===== src/rtl/icmp_pkg.sv =====
// Shared constants, FSM encoding and the ones-complement adder for the ICMP echo responder.
package icmp_pkg;

  localparam logic [7:0]  ICMP_TYPE_ECHO_REQ   = 8'd8;
  localparam logic [7:0]  ICMP_TYPE_ECHO_REPLY = 8'd0;
  localparam logic [15:0] IP_HDR_BYTES         = 16'd20;
  localparam logic [7:0]  PROTO_ICMP           = 8'h01;
  // ~m for m = 16'h0800, the type/code word of an echo request
  localparam logic [15:0] CSUM_TYPE_ADJ        = 16'hF7FF;

  typedef enum logic [2:0] {
    ST_IDLE,
    ST_RX_PAY,
    ST_CHECK,
    ST_TX_HDR,
    ST_TX_PAY,
    ST_DRAIN
  } state_t;

  // 16-bit ones-complement add with end-around carry; the fold cannot carry again
  function automatic logic [15:0] ones_add(input logic [15:0] a, input logic [15:0] b);
    logic [16:0] s;
    s = {1'b0, a} + {1'b0, b};
    return s[15:0] + {15'd0, s[16]};
  endfunction

endpackage


===== src/rtl/icmp_buf_ram.sv =====
// Payload buffer: one write port, one synchronous read port (data valid the cycle after the address).
module icmp_buf_ram
  import icmp_pkg::*;
#(
  parameter int DEPTH = 64,
  parameter int AW    = $clog2(DEPTH)
) (
  input  logic          i_clk,
  input  logic          i_wr_en,
  input  logic [AW-1:0] i_wr_addr,
  input  logic [7:0]    i_wr_data,
  input  logic [AW-1:0] i_rd_addr,
  output logic [7:0]    o_rd_data
);

  logic [7:0] mem [DEPTH];
  logic [7:0] rd_data_q;

  // write port and registered read port; contents need no reset
  always_ff @(posedge i_clk) begin
    if (i_wr_en) mem[i_wr_addr] <= i_wr_data;
    rd_data_q <= mem[i_rd_addr];
  end

  assign o_rd_data = rd_data_q;

endmodule


===== src/rtl/icmp_echo_responder.sv =====
// ICMP echo responder: buffers one request, validates it and streams back an echo reply.
//
//  state     | meaning
//  ----------+------------------------------------------------------------
//  ST_IDLE   | waiting for an rx IP header (hdr_ready high once out of reset)
//  ST_RX_PAY | storing ICMP bytes into the buffer
//  ST_CHECK  | one cycle: validate frame, compute reply checksum
//  ST_TX_HDR | presenting the reply IP header
//  ST_TX_PAY | streaming reply bytes
//  ST_DRAIN  | swallowing the rest of an oversized frame
module icmp_echo_responder
  import icmp_pkg::*;
#(
  parameter int         MAX_BYTES = 64,
  parameter logic [7:0] TTL       = 8'd64
) (
  input  logic        i_clk,
  input  logic        i_rst_n,
  input  logic        s_ip_hdr_valid,
  output logic        s_ip_hdr_ready,
  input  logic [15:0] s_ip_length,
  input  logic [31:0] s_ip_source_ip,
  input  logic [31:0] s_ip_dest_ip,
  input  logic [7:0]  s_ip_payload_axis_tdata,
  input  logic        s_ip_payload_axis_tvalid,
  input  logic        s_ip_payload_axis_tlast,
  input  logic        s_ip_payload_axis_tuser,
  output logic        s_ip_payload_axis_tready,
  output logic        m_ip_hdr_valid,
  input  logic        m_ip_hdr_ready,
  output logic [5:0]  m_ip_dscp,
  output logic [1:0]  m_ip_ecn,
  output logic [15:0] m_ip_length,
  output logic [7:0]  m_ip_ttl,
  output logic [7:0]  m_ip_protocol,
  output logic [31:0] m_ip_source_ip,
  output logic [31:0] m_ip_dest_ip,
  output logic [7:0]  m_ip_payload_axis_tdata,
  output logic        m_ip_payload_axis_tvalid,
  output logic        m_ip_payload_axis_tlast,
  output logic        m_ip_payload_axis_tuser,
  input  logic        m_ip_payload_axis_tready,
  output logic [15:0] o_drop_count
);

  localparam int CW = $clog2(MAX_BYTES + 1);
  localparam int AW = $clog2(MAX_BYTES);

  state_t      state_q, state_d;
  logic        init_q, init_d;
  logic [15:0] len_q, len_d;
  logic [31:0] src_q, src_d, dst_q, dst_d;
  logic [CW-1:0] cnt_q, cnt_d, tx_idx_q, tx_idx_d;
  logic        bad_q, bad_d;
  logic [7:0]  type_q, type_d, code_q, code_d;
  logic [15:0] req_csum_q, req_csum_d, csum_q, csum_d;
  logic [7:0]  tdata_q, tdata_d;
  logic        tvalid_q, tvalid_d, tlast_q, tlast_d;
  logic [15:0] drop_q, drop_d;

  logic          rx_beat, tx_beat, hdr_rx, hdr_tx;
  logic          frame_ok, overflow;
  logic [CW-1:0] nxt_idx;
  logic [7:0]    nxt_byte, ram_rd_data;
  logic [AW-1:0] ram_rd_addr;
  logic          ram_wr_en;

  assign rx_beat  = s_ip_payload_axis_tvalid && s_ip_payload_axis_tready;
  assign tx_beat  = tvalid_q && m_ip_payload_axis_tready;
  assign hdr_rx   = s_ip_hdr_valid && s_ip_hdr_ready;
  assign hdr_tx   = m_ip_hdr_valid && m_ip_hdr_ready;
  assign overflow = (state_q == ST_RX_PAY) && rx_beat && !s_ip_payload_axis_tlast
                    && (cnt_q == CW'(MAX_BYTES - 1));
  assign frame_ok = !bad_q && (16'(cnt_q) == (len_q - IP_HDR_BYTES)) && (cnt_q >= CW'(8))
                    && (type_q == ICMP_TYPE_ECHO_REQ) && (code_q == 8'd0);
  assign ram_wr_en = (state_q == ST_RX_PAY) && rx_beat;

  icmp_buf_ram #(.DEPTH(MAX_BYTES), .AW(AW)) u_buf (
    .i_clk     (i_clk),
    .i_wr_en   (ram_wr_en),
    .i_wr_addr (cnt_q[AW-1:0]),
    .i_wr_data (s_ip_payload_axis_tdata),
    .i_rd_addr (ram_rd_addr),
    .o_rd_data (ram_rd_data)
  );

  // state register
  always_ff @(posedge i_clk or negedge i_rst_n) begin
    if (!i_rst_n) state_q <= ST_IDLE;
    else          state_q <= state_d;
  end

  // next-state logic
  always_comb begin
    state_d = state_q;
    case (state_q)
      ST_IDLE:   if (hdr_rx) state_d = ST_RX_PAY;
      ST_RX_PAY: if (rx_beat && s_ip_payload_axis_tlast) state_d = ST_CHECK;
                 else if (overflow)                      state_d = ST_DRAIN;
      ST_CHECK:  state_d = frame_ok ? ST_TX_HDR : ST_IDLE;
      ST_TX_HDR: if (hdr_tx) state_d = ST_TX_PAY;
      ST_TX_PAY: if (tx_beat && tlast_q) state_d = ST_IDLE;
      ST_DRAIN:  if (rx_beat && s_ip_payload_axis_tlast) state_d = ST_IDLE;
      default:   state_d = ST_IDLE;
    endcase
  end

  // state-decoded handshake outputs and reply header constants
  always_comb begin
    s_ip_hdr_ready           = (state_q == ST_IDLE) && init_q;
    s_ip_payload_axis_tready = (state_q == ST_RX_PAY) || (state_q == ST_DRAIN);
    m_ip_hdr_valid           = (state_q == ST_TX_HDR);
    m_ip_ttl                 = (state_q == ST_TX_HDR) ? TTL : 8'd0;
    m_ip_protocol            = (state_q == ST_TX_HDR) ? PROTO_ICMP : 8'd0;
  end

  // buffer read address runs one byte ahead of the output register, so ram_rd_data
  // always holds byte tx_idx_q+1 and the stream sustains one byte per cycle
  always_comb begin
    ram_rd_addr = '0;
    if (state_q == ST_TX_HDR)      ram_rd_addr = AW'(1);
    else if (state_q == ST_TX_PAY) ram_rd_addr = tx_idx_q[AW-1:0] + (tx_beat ? AW'(2) : AW'(1));
  end

  // datapath next values: header latches, rx capture, checksum, tx output register, drop counter
  always_comb begin
    init_d     = 1'b1;
    len_d      = len_q;
    src_d      = src_q;
    dst_d      = dst_q;
    cnt_d      = cnt_q;
    bad_d      = bad_q;
    type_d     = type_q;
    code_d     = code_q;
    req_csum_d = req_csum_q;
    csum_d     = csum_q;
    tx_idx_d   = tx_idx_q;
    tdata_d    = tdata_q;
    tvalid_d   = tvalid_q;
    tlast_d    = tlast_q;
    drop_d     = drop_q;

    nxt_idx = tx_idx_q + CW'(1);
    if (nxt_idx == CW'(1))      nxt_byte = code_q;
    else if (nxt_idx == CW'(2)) nxt_byte = csum_q[15:8];
    else if (nxt_idx == CW'(3)) nxt_byte = csum_q[7:0];
    else                        nxt_byte = ram_rd_data;

    case (state_q)
      ST_IDLE: if (hdr_rx) begin
        len_d = s_ip_length;
        src_d = s_ip_source_ip;
        dst_d = s_ip_dest_ip;
        cnt_d = '0;
        bad_d = 1'b0;
      end
      ST_RX_PAY: if (rx_beat) begin
        cnt_d = cnt_q + CW'(1);
        if (cnt_q == CW'(0)) type_d = s_ip_payload_axis_tdata;
        if (cnt_q == CW'(1)) code_d = s_ip_payload_axis_tdata;
        if (cnt_q == CW'(2)) req_csum_d[15:8] = s_ip_payload_axis_tdata;
        if (cnt_q == CW'(3)) req_csum_d[7:0]  = s_ip_payload_axis_tdata;
        if (s_ip_payload_axis_tlast) bad_d = s_ip_payload_axis_tuser;
      end
      ST_CHECK: csum_d = ~ones_add(~req_csum_q, CSUM_TYPE_ADJ);
      ST_TX_HDR: if (hdr_tx) begin
        tx_idx_d = '0;
        tdata_d  = ICMP_TYPE_ECHO_REPLY;
        tvalid_d = 1'b1;
        tlast_d  = 1'b0;
      end
      ST_TX_PAY: if (tx_beat) begin
        if (tlast_q) begin
          tvalid_d = 1'b0;
          tlast_d  = 1'b0;
        end else begin
          tx_idx_d = nxt_idx;
          tdata_d  = nxt_byte;
          tlast_d  = (nxt_idx == cnt_q - CW'(1));
        end
      end
      default: ;
    endcase

    if ((overflow || ((state_q == ST_CHECK) && !frame_ok)) && (drop_q != 16'hFFFF))
      drop_d = drop_q + 16'd1;
  end

  // datapath registers
  always_ff @(posedge i_clk or negedge i_rst_n) begin
    if (!i_rst_n) begin
      init_q     <= 1'b0;
      len_q      <= '0;
      src_q      <= '0;
      dst_q      <= '0;
      cnt_q      <= '0;
      bad_q      <= 1'b0;
      type_q     <= '0;
      code_q     <= '0;
      req_csum_q <= '0;
      csum_q     <= '0;
      tx_idx_q   <= '0;
      tdata_q    <= '0;
      tvalid_q   <= 1'b0;
      tlast_q    <= 1'b0;
      drop_q     <= '0;
    end else begin
      init_q     <= init_d;
      len_q      <= len_d;
      src_q      <= src_d;
      dst_q      <= dst_d;
      cnt_q      <= cnt_d;
      bad_q      <= bad_d;
      type_q     <= type_d;
      code_q     <= code_d;
      req_csum_q <= req_csum_d;
      csum_q     <= csum_d;
      tx_idx_q   <= tx_idx_d;
      tdata_q    <= tdata_d;
      tvalid_q   <= tvalid_d;
      tlast_q    <= tlast_d;
      drop_q     <= drop_d;
    end
  end

  assign m_ip_dscp                = 6'd0;
  assign m_ip_ecn                 = 2'd0;
  assign m_ip_length              = len_q;
  assign m_ip_source_ip           = dst_q;
  assign m_ip_dest_ip             = src_q;
  assign m_ip_payload_axis_tdata  = tdata_q;
  assign m_ip_payload_axis_tvalid = tvalid_q;
  assign m_ip_payload_axis_tlast  = tlast_q;
  assign m_ip_payload_axis_tuser  = 1'b0;
  assign o_drop_count             = drop_q;

endmodule


===== config.mk =====
export PLATFORM = asap7
export DESIGN_NAME = icmp_echo_responder
export DESIGN_NICKNAME = d
export VERILOG_FILES = /design/src/rtl/icmp_pkg.sv /design/src/rtl/icmp_buf_ram.sv /design/src/rtl/icmp_echo_responder.sv
export SDC_FILE = /design/constraint.sdc
export NUM_CORES = 1
export LEC_CHECK = 0
export ABC_CLOCK_PERIOD_IN_PS = 430
export BUFFER_PORTS_ARGS = -buffer_cell BUFx4_ASAP7_75t_R
export CAP_MARGIN = 0
export CORE_MARGIN = 1
export CORE_UTILIZATION = 40
export CORNER = TC
export CTS_CLUSTER_DIAMETER = 15
export DETAILED_ROUTE_END_ITERATION = 10
export MAX_ROUTING_LAYER = M5
export PLACE_DENSITY = 0.57
export SKIP_CTS_REPAIR_TIMING = 1
export SLEW_MARGIN = 20
export SYNTH_ARGS = -nofsm -noshare
export SYNTH_HDL_FRONTEND = slang
export SYNTH_SLANG_ARGS = --single-unit

===== constraint.sdc =====
# times in ps, capacitances in fF
create_clock -name i_clk -period 430 [get_ports i_clk]
set_input_delay 64.5 -clock i_clk [delete_from_list [all_inputs] [get_ports i_clk]]
set_output_delay 64.5 -clock i_clk [all_outputs]
set_load 0.5 [all_outputs]

==> results.ini <==
[synthesis]
synth.avg_cell_area_sq_um=0.1328
synth_comb_area_leader=compound AO/OA/AOI/OAI gates
ys.flop_type=DFFHQNx1
synth.distinct_cells=43
ys_warn_count=1
yosys.area_share.xor_xnor_pct=1.298
yosys.area_share.simple_pct=22.46
synth_compound_area_share_pct=24.34
synthAdderAreaFrac_pct=0.04237
netlist_instances=3627
yosysSeqAreaShare_pct=45.08
synth-seq-cells=693
synthArstFlopShare_pct=24.96
syn_area_sq_um=481.8

[sta]
fin_crit_sh_pct=99.43
fin_tns_setup_ps=0
period_minus_slack_ps=427.6
hold_viol_final=0
final-setup-viol-count=0
fin_worst_skew_ps=11.34
whs_ps=12.00
clock.fmax_mhz=2339
rsz0062_at_grt=yes
slew_headroom_pct=29.76
worst_slew_pin_slew_ps=224.8
drv_slew=0

[route]
dr.pass1.iters=4
vias=35040
wirelength_um=12500
wl_per_cell_um=2.846
antenna_left=0
drc=0
vias_per_cell=7.976
first_iter_violations=923

[global_route]
gr-usage-m2_pct=28.29
grt_pass1_wl_um=18090
grt_use_m3_pct=20.19
grtUsagem4_pct=2.377
track_usage_pct=13.87
overflow=0
first_global_vias=29191
grt_start_max_net_pins=82
grt_busiest_layer=M2

[worst_setup_path]
required_ps=511
end_kind=flip-flop
cp-start-kind=flip-flop
critPathMaxFanout=31
path_class=flip-flop to flip-flop
ff2ff_setup_slack_ps=2
r2r-start=state_q[1]
critPathArrivalTime_ps=508
worstRegToRegCells=11
reg2reg_to=u_buf.o_rd_data[0]

[clock_tree]
cts.sinks=693
htreeDepth=2
cts-root-buf=BUFx8
cts_buffers=41
clockBufferDepth=3
clk_latency_ps=103
cts_tree=built
clk_pin_slew_worst_paths_ps=17

[placed_design]
hpwl_um=8258
portBuffers=206
gp_congestion=0.6243

[hold_path]
whs_path_depth=3
holdCritStartpoint=s_ip_length[14]
holdCritPathClass=input port to flip-flop
hold_end=m_ip_length[14]

[cells_and_area]
drive_above_1_share_pct=24.19
insertedDiodeCount=0
area_growth_pct=13.46
fin_nets=4136

[die]
die_y_um=36.71
initial_core_util_pct=40.21
dieArea_sq_um=1347
die_w_um=36.71
ios=230
core-area_sq_um=1198
rows=128

[flow_run]
drv_cap=0

[status]
outcome=finished clean

[power]
leakage_nw=516.5
p_per_area_nw_per_um2=12970
ir_drop_mv=4.530

[cells by family (layout without fill, tap and decap cells)]
group	after synthesis	in the layout
AO/OA/AOI/OAI	1178	1178
XOR/XNOR	39	39
adder cells (fa/ha/maj)	1	1
buffers and inverters	502	752
flip-flops	693	693
other	2	197
AND/OR/NAND/NOR	1212	1212
[registers in the layout, indices dropped and copies added (netlist names)]
signal / count
u_buf.o_rd_data: 8
m_ip_dest_ip: 32
tx_idx_q: 7
code_q: 8
req_csum_q: 16
m_ip_payload_axis_tdata: 8
bad_q: 1
u_buf.mem: 512
type_q: 8
o_drop_count: 16
init_q: 1
m_ip_payload_axis_tvalid: 1
m_ip_payload_axis_tlast: 1
cnt_q: 7
state_q: 3
m_ip_length: 16
m_ip_source_ip: 32
csum_q: 16
[through the flow]
step           utilization (%)  area, sq um  total power (W)  std cells  setup slack, ps
2_1_floorplan                -        490.5         0.004623       3822           -4.372
3_3_place_gp             43.26        518.3         0.005419       4217           -17.21
3_5_place_dp             43.26        518.3         0.005422       4217           -14.82
4_1_cts                  44.90        537.9         0.007038       4293           -1.299
5_1_grt                  45.63        546.7         0.007300       4393           -4.517
6_report                 45.63        546.7         0.007092       4393            2.437
[final cells by class]
cell class	count	area, sq um
Fill cell	5952	651.5
Clock inverter	10	0.8602
Timing Repair Buffer	536	53.58
Tap cell	321	9.360
Multi-Input combinational cell	2430	232.2
Tie cell	197	8.617
Clock buffer	66	18.74
Inverter	140	6.138
Sequential cell	693	217.2
[synth_stat cells, types with 2 or more instances]
library cell  number  area [sq um]
OAI22x1            9         1.312
OAI21x1           18         2.100
OA222x2            3        0.5249
AO22x1             6        0.7873
OR5x1              7        0.8165
OA22x2             2        0.2916
OR4x1             39         3.980
AND5x1             3        0.3499
OA21x2           155         15.82
AND2x2            75         6.561
AOI22x1            6        0.8748
AND4x1            25         2.552
NOR2x1           514         44.96
AOI21x1            8        0.9331
OR2x2             19         1.662
OR3x1             75         6.561
OA211x2           61         7.115
AO33x2             6        0.8748
AO21x1           764         66.83
XOR2x2            10         1.604
OA31x2             3        0.6561
DFFASRHQNx1      173         65.58
AO221x1           93         13.56
BUFx3              3        0.2624
BUFx2            359         26.17
NAND3x1            4        0.6415
NOR3x1             8         1.283
NAND2x1          121         10.59
DFFHQNx1         520         151.6
AO32x1            35         4.082
AOI211x1           6         1.050
INVx1            139         6.080
XNOR2x2           29         4.651
AND3x1           320         27.99
[worst max-delay path by stage]
stage / startpoint / slack (ps) / end / depth (start not counted)
after CTS: state_q[2] / -1 / u_buf.o_rd_data[6] / 11
after detailed placement: m_ip_payload_axis_tready / -15 / u_buf.o_rd_data[4] / 12
final: state_q[1] / 2 / u_buf.o_rd_data[0] / 11
after global routing: state_q[0] / -5 / u_buf.o_rd_data[7] / 11
after global placement: m_ip_payload_axis_tready / -17 / u_buf.o_rd_data[7] / 12
after floorplan: req_csum_q[0] / -4 / csum_q[15] / 10
[per-layer routing]
metal  wire (um)  part of all wire (%)
M7             0                     0
M6             0                     0
M5           177                   1.4
M4          1137                   9.1
M3          5704                    46
M2          5482                    44
[worst max-delay path: stages, from the launching register on]
cell	delay, ps
DFFASRHQNx1	60
INVx1	15
OR3x1	41
AO21x2	42
BUFx6f	26
BUFx10	28
AND3x1	28
AO221x1	29
OA211x2	35
AO21x1	26
OR3x1	37
NAND3x1	21
[layout by cell type (no fill, tap or decap), types with 7 or more instances in the layout]
master and instances:
OA211x2 61, BUFx2 89, NOR3x1 8, AO21x1 761, DFFHQNx1 520, AO221x1 93
BUFx4 205, AOI21x1 8, AND2x2 74, TIELOx1 23, OR3x1 75, OAI21x1 18
AND4x1 25, OR5x1 7, TIEHIx1 174, DFFASRHQNx1 173, AO32x1 35, BUFx6f 65
OA21x2 155, BUFx10 7, BUFx8 7, NOR2x1 514, INVx1 140, OR2x2 19
OAI22x1 9, XOR2x2 10, BUFx24 8, BUFx16f 38, AND3x1 319, BUFx3 171
OR4x1 39, XNOR2x2 29, NAND2x1 119
[report_power, final]
part	switching (W)	total, W	internal (W)
Combinational	0.00143	0.00290	0.00146
Sequential	0.000205	0.00255	0.00234
Clock	0.000710	0.00164	0.000933
Total	0.00235	0.00709	0.00474
No activity file was read; power rests on OpenSTA's default activity.
